### src/rtl/s35932_misr_pkg.sv
// s35932_misr_pkg: shared state encoding, MISR update and LEN clamp helpers
package s35932_misr_pkg;

    typedef enum logic [1:0] {IDLE, RUN, DONE} state_t;

    // Widest signature the helpers can handle; callers pass their real width in w
    localparam int MW = 64;

    function automatic logic [MW-1:0] misr_next(
        input logic [MW-1:0] sig,
        input logic [MW-1:0] din,
        input logic [MW-1:0] poly,
        input int            w,
        input logic          tm0,
        input logic          tm1
    );
        logic [MW-1:0] mask;
        logic          msb;
        mask = (w >= MW) ? '1 : ((MW'(1) << w) - MW'(1));
        msb  = |(sig & (MW'(1) << (w - 1)));
        return tm0 ? ((din ^ MW'(tm1)) & mask)
                   : (((sig << 1) ^ (msb ? poly : '0) ^ din ^ MW'(tm1)) & mask);
    endfunction

    // Zero-length requests still compress one word; oversize requests saturate
    function automatic int clamp_len(input int len, input int maxlen);
        return (len == 0) ? 1 : (len > maxlen) ? maxlen : len;
    endfunction

endpackage

### src/rtl/s35932_misr_compactor_step.sv
// s35932_misr_step: combinational next-signature calculator
module s35932_misr_step
    import s35932_misr_pkg::*;
#(
    parameter int          WIDTH = 32,
    parameter logic [31:0] POLY  = 32'h04C11DB7
) (
    input  logic [WIDTH-1:0] sig,
    input  logic [WIDTH-1:0] din,
    input  logic             tm0,
    input  logic             tm1,
    output logic [WIDTH-1:0] next
);

    assign next = WIDTH'(misr_next(MW'(sig), MW'(din), MW'(POLY), WIDTH, tm0, tm1));

endmodule

### src/rtl/s35932_misr_compactor.sv
// s35932_misr_compactor: folds a word stream into a MISR signature with valid/ack hand-off
module s35932_misr_compactor
    import s35932_misr_pkg::*;
#(
    parameter int               WIDTH  = 32,
    parameter logic [31:0]      POLY   = 32'h04C11DB7,
    parameter logic [WIDTH-1:0] SEED   = '0,
    parameter int               MAXLEN = 256,
    localparam int              LW     = $clog2(MAXLEN + 1)
) (
    input  logic             CK,
    input  logic             RESET_N,
    input  logic             START,
    input  logic [LW-1:0]    LEN,
    input  logic [WIDTH-1:0] DIN,
    input  logic             DIN_VALID,
    output logic             DIN_READY,
    input  logic             TM0,
    input  logic             TM1,
    input  logic             CLEAR,
    output logic [WIDTH-1:0] SIG,
    output logic             SIG_VALID,
    input  logic             SIG_ACK,
    output logic             BUSY
);

    state_t           state, state_next;
    logic [WIDTH-1:0] sig_next;
    logic [LW-1:0]    count, len_q;
    logic             accept, last;

    s35932_misr_step #(.WIDTH(WIDTH), .POLY(POLY)) u_step (
        .sig  (SIG),
        .din  (DIN),
        .tm0  (TM0),
        .tm1  (TM1),
        .next (sig_next)
    );

    assign accept = (state == RUN) && DIN_VALID;
    assign last   = accept && ((count + LW'(1)) == len_q);

    // State register; reset abandons any signature in progress
    always_ff @(posedge CK or negedge RESET_N) begin
        if (!RESET_N) state <= IDLE;
        else          state <= state_next;
    end

    // Next state and handshake outputs; CLEAR outranks every other event
    always_comb begin
        state_next = state;
        DIN_READY  = 1'b0;
        SIG_VALID  = 1'b0;
        BUSY       = state != IDLE;
        case (state)
            IDLE: state_next = START ? RUN : IDLE;
            RUN: begin
                DIN_READY  = 1'b1;
                state_next = last ? DONE : RUN;
            end
            DONE: begin
                SIG_VALID  = 1'b1;
                state_next = SIG_ACK ? IDLE : DONE;
            end
            default: state_next = IDLE;
        endcase
        if (CLEAR) state_next = IDLE;
    end

    // Signature, word counter and latched length
    always_ff @(posedge CK or negedge RESET_N) begin
        if (!RESET_N) begin
            SIG   <= SEED;
            count <= '0;
            len_q <= LW'(1);
        end else if (CLEAR) begin
            SIG   <= SEED;
            count <= '0;
        end else if (state == IDLE && START) begin
            SIG   <= SEED;
            count <= '0;
            len_q <= LW'(clamp_len(int'(LEN), MAXLEN));
        end else if (accept) begin
            SIG   <= sig_next;
            count <= count + LW'(1);
        end
    end

endmodule

### config.mk
export PLATFORM = asap7
export DESIGN_NAME = s35932_misr_compactor
export DESIGN_NICKNAME = d
export VERILOG_FILES = /design/src/rtl/s35932_misr_pkg.sv /design/src/rtl/s35932_misr_compactor_step.sv /design/src/rtl/s35932_misr_compactor.sv
export SDC_FILE = /design/constraint.sdc
export NUM_CORES = 1
export LEC_CHECK = 0
export BUFFER_PORTS_ARGS = -buffer_cell BUFx4_ASAP7_75t_R
export CAP_MARGIN = 30
export CORE_AREA = 1.5 1.5 10 13.5
export CORNER = TC
export DETAILED_ROUTE_END_ITERATION = 10
export DIE_AREA = 0 0 11.5 15
export PLACE_DENSITY = 0.74
export SLEW_MARGIN = 20
export SYNTH_ARGS = -nofsm -noshare
export SYNTH_HDL_FRONTEND = slang
export SYNTH_SLANG_ARGS = --single-unit
### constraint.sdc
# times in ps, capacitances in fF
create_clock -name CK -period 335 [get_ports CK]
set_input_delay 50.25 -clock CK [delete_from_list [all_inputs] [get_ports CK]]
set_output_delay 50.25 -clock CK [all_outputs]
set_load 1 [all_outputs]
## Yosys cells after proc, flatten, opt, wreduce, memory -nomap -nowiden

Cells that the tools add are included.

- Muxes and demuxes: 17
- Shift-type cells: 0
- Equal/unequal tests: 3
- Add/subtract/negate cells: 1
- Divide/modulo/power cells: 0
- Order comparisons: 1
- $mul: 0
- Bitwise logic cells: 5
- Reductions and logical operators: 8

Operators with widths:

| kind | count |
|---|---|
| $mux W32 | 4 |
| $xor A32 B1 Y32 | 2 |
| $mux W9 | 5 |
| $xor A32 B27 Y32 | 1 |
| $xor A32 B32 Y32 | 1 |
| $mux W27 | 1 |
| $add A9 B1 Y9 const B | 1 |
| $eq A9 B9 Y1 | 1 |
| $gt A9 B9 Y1 const B | 1 |
| $logic_not A9 Y1 | 1 |
| $mux W2 | 3 |
| $pmux W2 S3 | 1 |
| $logic_and A1 B1 Y1 | 3 |
| $mux W1 | 3 |
| $reduce_bool A3 Y1 | 1 |
| $eq A2 B1 Y1 const B | 1 |
| $eq A2 B2 Y1 const B | 1 |
| $logic_not A2 Y1 | 1 |
| $reduce_and A2 Y1 | 1 |
| $reduce_bool A2 Y1 | 1 |
| $not A1 Y1 | 1 |

- Bits in latches: 0
- RAM bits: 0
- Memories kept: 0
- Register bits after elaboration: 52
- Bits in read-only memories: 0
- Input port bits: 49

## Logic depth before layout (Yosys ltp)

Gate-level depths: netlist (run 1).

- Depth in word-level cells: 8
- Mapped depth: 8
- Gate-level depth less buffers: 6

## Modules after synthesis

From an unflattened synthesis (run 1), not the netlist that was laid out.

- Cell total of the unflattened synthesis: 337
- Area, all modules: 48.347 sq um

Modules (own cells, without submodules):

| module | seq. area each (sq um) | area each (sq um) | cells an instance | instances |
|---|---|---|---|---|
| s35932_misr_compactor | 19.712 | 37.135 | 254 | 1 |
| s35932_misr_step | 0.000 | 11.212 | 83 | 1 |

## Least setup slack after synthesis (run 1)

Ideal clock, no wire load.

- Path kind: register -> register
- Start: register count[4]
- End: register state[1]
- Library setup time: 22.4 ps
- Setup slack: 30.0 ps
- Cell stages (with the launch flop): 7
- Data arrival time: 282.6 ps
- Cell sequence: DFFASRHQNx1 -> OR5x2 -> XNOR2x1 -> AO21x1 -> OR4x1 -> OR4x1 -> NAND2x1

- Longest elaborated chain between the ends: 6

Ends and longest elaborated chain:

| element | RTL line | source |
|---|---|---|
| start, declared | s35932_misr_compactor.sv:29 | `logic [LW-1:0] count, len_q;` |
| start signal, assigned | s35932_misr_compactor.sv:85 | `count <= count + LW'(1);` |
| $add A9 B1 Y9 | s35932_misr_compactor.sv:41 | `assign last = accept && ((count + LW'(1)) == len_q);` |
| $eq A9 B9 Y1 | s35932_misr_compactor.sv:41 |  |
| $logic_and A1 B1 Y1 | s35932_misr_compactor.sv:41 |  |
| $mux W2 | s35932_misr_compactor.sv:59 | `state_next = last ? DONE : RUN;` |
| $pmux W2 S3 | s35932_misr_compactor.sv:55 | `case (state)` |
| $mux W2 | s35932_misr_compactor.sv:67 | `if (CLEAR) state_next = IDLE;` |
| net state_next[1] | s35932_misr_compactor.sv:27 | `state_t state, state_next;` |
| end signal, assigned | s35932_misr_compactor.sv:46 | `else state <= state_next;` |
| end, declared | s35932_misr_compactor.sv:27 |  |

The timed path passes the listed nets, and every way through them passes these cells.
A chain may end at the register's enable or synchronous reset.

## Final worst setup path (run 1)

- Start: register count[0]
- End: register state[1]

Same word-level chain as after synthesis.

==> results of run 1 <==
[worst max-delay path, stage by stage, from the launching register on]
cell and delay (ps):
DFFASRHQNx1 86, OR5x2 67, XNOR2x1 24, AO21x1 23, OR4x1 42, OR4x1 41, NAND2x1 14
[layout make-up]
cell class	count	area [um2]	area share (%)
well taps	88	2.57	4.15
clock buffers	6	0.685	1.11
flip-flops and latches	52	19.7	31.8
multi-input cells	208	24.5	39.6
tie cells	52	2.27	3.67
inverters	52	2.27	3.67
repair buffers	96	9.67	15.6
clock inverters	2	0.175	0.283
[cell usage in the layout (no fill, tap or decap), types with 2 or more instances in the layout]
| master | instances |
|---|---|
| NAND2x1 | 4 |
| OR3x1 | 11 |
| AO32x1 | 33 |
| AO21x1 | 14 |
| AND2x2 | 4 |
| TIEHIx1 | 52 |
| BUFx3 | 12 |
| NOR2x1 | 6 |
| INVx4 | 2 |
| XOR2x2 | 5 |
| OAI21x1 | 13 |
| BUFx4 | 88 |
| OR2x2 | 33 |
| AND4x1 | 2 |
| AND3x1 | 5 |
| OA21x2 | 8 |
| INVx1 | 52 |
| DFFASRHQNx1 | 52 |
| OAI22x1 | 2 |
| XNOR2x2 | 51 |
| OR4x1 | 9 |
[flip-flops by register name, summed over array words and instances, names as in the netlist]
signal,count
SIG,32
count,9
len_q,9
state,2
[per-stage QoR]
stage,cell area [um2],utilization (%)
after global routing,61.9,61.5
after global placement,61.0,60.6
after floorplan,50.6,-
after CTS,61.9,61.5
final,61.9,61.5
after detailed placement,61.0,60.6
[cells by family after synthesis]
| kind of cell | Yosys count | synth area share [%] |
|---|---|---|
| and+or+nand+nor | 77 | 14.5 |
| buffers and inverters | 75 | 8.49 |
| AOI/OAI and AO/OA | 74 | 17.2 |
| xor gates and xnor gates | 57 | 18.9 |
| DFF | 52 | 40.7 |
| other | 1 | 0.0904 |
[worst min-delay path by stage]
stage | depth (start not counted) | to | startpoint | slack [ps]
after floorplan | 0 | len_q[0]$_DFFE_PN1P_ | RESET_N | 24
after global placement | 1 | len_q[4]$_DFFE_PN0P_ | len_q[4]$_DFFE_PN0P_ | 59
after detailed placement | 1 | len_q[4]$_DFFE_PN0P_ | len_q[4]$_DFFE_PN0P_ | 59
after CTS | 1 | SIG[28]$_DFFE_PN0P_ | RESET_N | 9
after global routing | 1 | SIG[28]$_DFFE_PN0P_ | RESET_N | 8
final | 1 | SIG[28]$_DFFE_PN0P_ | RESET_N | 6
[synthesized netlist by cell type, drive strengths merged, types with 4 or more instances]
library cell	number	area (um2)
BUF	23	1.84
AND3	5	0.437
AO21	14	1.22
XOR2	5	0.802
OR4	9	0.919
OR3	11	0.962
XNOR2	52	8.35
OAI21	13	1.52
NOR2	6	0.525
OR2	33	2.89
AND2	4	0.350
INV	52	2.27
AO32	33	3.85
OA21	8	0.816
NAND2	4	0.350
DFFASRHQN	52	19.7
[report_power, final]
part	switching [uW]	internal, uW
clock network	61.1	40.1
registers	14.1	133
logic	61.4	82.7
[metal layers]
layer	up-vias	routed length, um	GRT usage, %
M1	1329	-	-
M2	1965	354	14.8
M3	213	538	16.0
M4	41	95	2.14
M5	0	34	2.10
M6	0	0	0
M7	-	0	0
==> metrics.txt, run 1 <==
crit path DAT ~360 ps; DR vias/cell between 6 and 7; Final min period about 310 ps; Fin Setup TNS 0 ps; Buffers on Ports between 80 and 90; drt wl/cell about 1.8 um; synthesis-to-finish area growth 27.9%; clk slew on worst S/H paths 30 ps; CTS H-tree lvls 2; share of layout cells above drive strength 1 between 40% and 50%; Total Power just under 400 uW; Final Hold Viols 0; critical path type flop to flop; CP endpoint kind flop; CTS resizes 0; Slew headroom between 50% and 60%; Total GRT Usage about 7.3%; # fillers around 570; Mapped Cells approximately 340; Die Y around 15 um; # IOs between 80 and 90; Final Setup Violations 0; R2R depth 6; total global routing overflow 0; Post-DP HPWL 783 um; Critical Path Source count[0]$_DFFE_PN0P_; worst setup margin between 20 and 25 ps; DR pass1 iterations 4; FMAX between 3 and 4 GHz; ys flop type DFFASRHQNx1; Max Clock Skew 4.07 ps; first-pass GRT wire length between 1500 and 2000 um; final WL 1020 um; initial core utilization 48.1%; vias in the first global route ~3400; Clock Latency Late Sink ~60 ps; Die Area about 170 um2; reg-to-reg startpoint count[0]$_DFFE_PN0P_; WP data required roughly 380 ps; Hold Crit Class input pin to asynchronous set/reset pin; CP Capture Point state[1]$_DFF_PN0_; nets@finish ~520; CTS Buf Count 5; CTS tree done; Static Leak about 0.049 uW; RePlAce Congestion between 0.5 and 0.6; Power Density 6340 mW/mm2; Final ANT Viol Nets 0; crit-path max FO 7; RSZ-0062 raised after global routing no; Reg2Reg Setup Slack about 23 ps; Layout Cells excl Fill around 560; Core Rows between 40 and 50; worst hold slack 5.62 ps; dpl cells between 500 and 600; Setup Fix Bufs, Post-CTS 0; root buf cell BUFx4; largest net degree at the start of global routing 53; clock tree buffer depth 2; # diodes 0; initial DRC count 109; number of clock sinks 52; Placeable Area 101 um2; status complete, no violations; Max-Cap Viols 0; reg2reg end state[1]$_DFF_PN0_; Async SR Flop Fraction 100%; Synth Cell Area between 40 and 50 um2; fin crit share between 90 and 100%; DRC 0; post-synthesis register bit count 52; Avg Cell Area, Syn around 0.14 um2; Least-Margin Pin Slew 135 ps; Yosys cell types 29; sequential fraction of the synthesis area about 40%; Die Width between 10 and 15 um; via count between 3000 and 4000; hold-fix buffer count after cts 0; Worst VDD drop ~0.0026 V; dpl ws 23.8 ps; Setup crit start kind flop; Synthesis Warnings 1; Final Max Slew Viols 0
Power figures use the tool's default switching activity.
==> inputs of run 2 (changes only) <==
- CORE_AREA: 1.5 1.5 10 13.5 -> 1.5 1.5 9.5 12.9
- DIE_AREA: 0 0 11.5 15 -> 0 0 11 14.4
- PLACE_DENSITY: 0.74 -> 0.81
==> metrics.txt, run 2 (synthesis gave the netlist of run 1 again) <==
status complete, no violations; dpl cells 543; CTS H-tree lvls 2; Slew headroom 58.0%; clk slew on worst S/H paths 29 ps; initial DRC count 118; Crit path buffers/inverters 0; Most flops, register SIG; CTS tree done; drt wl/cell 1.89 um; crit path DAT ~360 ps; RSZ-0062 raised after global routing no; Power Density approximately 6400 mW/mm2; most frequent cells in the layout 88 x BUFx4, 52 x DFFASRHQNx1, 52 x TIEHIx1, 52 x INVx1, 51 x XNOR2x2; Buffers on Ports 83; CP endpoint kind flop; Total Power approximately 400 uW; Setup crit start kind flop; Least-Margin Pin Slew roughly 130 ps; FF/Latch Area just under 20 um2; Worst VDD drop ~0.0028 V; Max stage delay on crit path roughly 88 ps; share of layout cells above drive strength 1 between 40% and 50%; Sequential Power Share ~37%; area used by multi-input combinational logic around 25 um2; DR pass1 iterations 4; Clock Latency Late Sink between 50 and 60 ps; family with the most delay on the worst path simple AND/OR/NAND/NOR gates; FMAX approximately 3.1 GHz; critical path type flop to flop; CP Capture Point state[1]$_DFF_PN0_; # diodes 0; Total GRT Usage 7.88%; Layout Cells excl Fill 551; initial core utilization 55.1%; vias in the first global route around 3300; Static Leak 0.0490 uW; Max-Cap Viols 0; Net Sw Power between 100 and 150 uW; crit-path max FO 8; RePlAce Congestion approximately 0.54; Fin Setup TNS 0 ps; switching share of power about a third; Die Area around 160 um2; fin crit share between 90% and 100%; Critical Path Source count[0]$_DFFE_PN0P_; Placeable Area between 80 and 90 um2; first-pass GRT wire length around 1600 um; Final Max Slew Viols 0; Die Width about 11 um; Final ANT Viol Nets 0; via count 3541; WP depth 6; critical path's slowest cell DFFASRHQNx1; Final Setup Violations 0; hold-fix buffer count after cts 0; synthesis-to-finish area growth 27.6%; WL M4 ~90 um; number of clock sinks 52; DR vias/cell between 6 and 7; largest net degree at the start of global routing 53; Max Clock Skew approximately 4.2 ps; Final Hold Viols 0; Core Rows around 40; clock tree buffer depth 2; CTS Buf Count 5; root buf cell BUFx4; WP data required 377 ps; final WL ~1000 um; DRT M2 WL between 300 and 400 um; # fillers roughly 470; Final min period approximately 320 ps; R2R depth 6; Post-DP HPWL around 820 um; largest registers SIG (32), count (9), len_q (9); Worst path most repeated cell OR4x1; clock power share between 20% and 30%; reg-to-reg startpoint count[0]$_DFFE_PN0P_; Logic pwr share 37.3%; Pint 258 uW; Die Y around 14 um; most common cell after layout, fill and taps aside BUFx4; CTS resizes 0; Setup Fix Bufs, Post-CTS 0; # IOs 84; reg2reg end state[1]$_DFF_PN0_; Hold Crit Class input pin to asynchronous set/reset pin; Reg2Reg Setup Slack roughly 17 ps; flip-flop count of the largest register after layout 32; DR WL M3 561 um; sequence of cells on the critical path OR5x2, XNOR2x1, AO21x1, OR4x1, OR4x1, NAND2x1; DRC 0; total global routing overflow 0; nets@finish between 500 and 600
[run 2: cell types whose count changed in the layout (fill, tap and decap cells not counted), sizes merged]
cell | previous run | this run
INV | 54 | 53
BUF | 102 | 104
[run 2: routing by layer]
layer | GRT usage [%] | vias up | part of all wire, %
M1 | - | 1331 | -
M2 | 16.0 | 1929 | 34
M3 | 17.5 | 239 | 54
M4 | 2.24 | 42 | 8.7
M5 | 2.37 | 0 | 3.7
M6 | 0 | 0 | 0
M7 | 0 | - | 0
[run 2: worst min-delay path by stage]
stage	start	endpoint	slack, ps	cells after the start
after CTS	RESET_N	SIG[28]$_DFFE_PN0P_	10	1
after global placement	len_q[4]$_DFFE_PN0P_	len_q[4]$_DFFE_PN0P_	59	1
after floorplan	RESET_N	len_q[0]$_DFFE_PN1P_	24	0
final	RESET_N	SIG[28]$_DFFE_PN0P_	8	1
after global routing	RESET_N	SIG[28]$_DFFE_PN0P_	9	1
after detailed placement	len_q[4]$_DFFE_PN0P_	len_q[4]$_DFFE_PN0P_	59	1
[run 2: power groups by stage]
stage,sequential [uW],combinational [uW],clock (uW)
after detailed placement,151,146,0
after floorplan,147,108,0
after global placement,150,144,0
final,147,147,101
after global routing,148,153,106
after CTS,147,147,102
[run 2: area by class of cell]
type	instances	share of cell area [%]
Clock buffer	7	1.23
Clock inverter	1	0.142
Inverter	52	3.68
Multi-Input combinational cell	208	39.7
Sequential cell	52	31.9
Tap cell	82	3.87
Tie cell	52	3.68
Timing Repair Buffer	97	15.8
[run 2: stage by stage]
step                hold WS (ps)  setup WS, ps  util [%]  area, um2
global placement            58.5          26.5      69.4       60.9
floorplan                   23.6          30.0         -       50.6
finish                      7.89          17.0      70.3       61.8
CTS                         10.3          19.9      70.3       61.8
global route                8.59          14.4      70.3       61.8
detailed placement          59.0          19.3      69.4       60.9
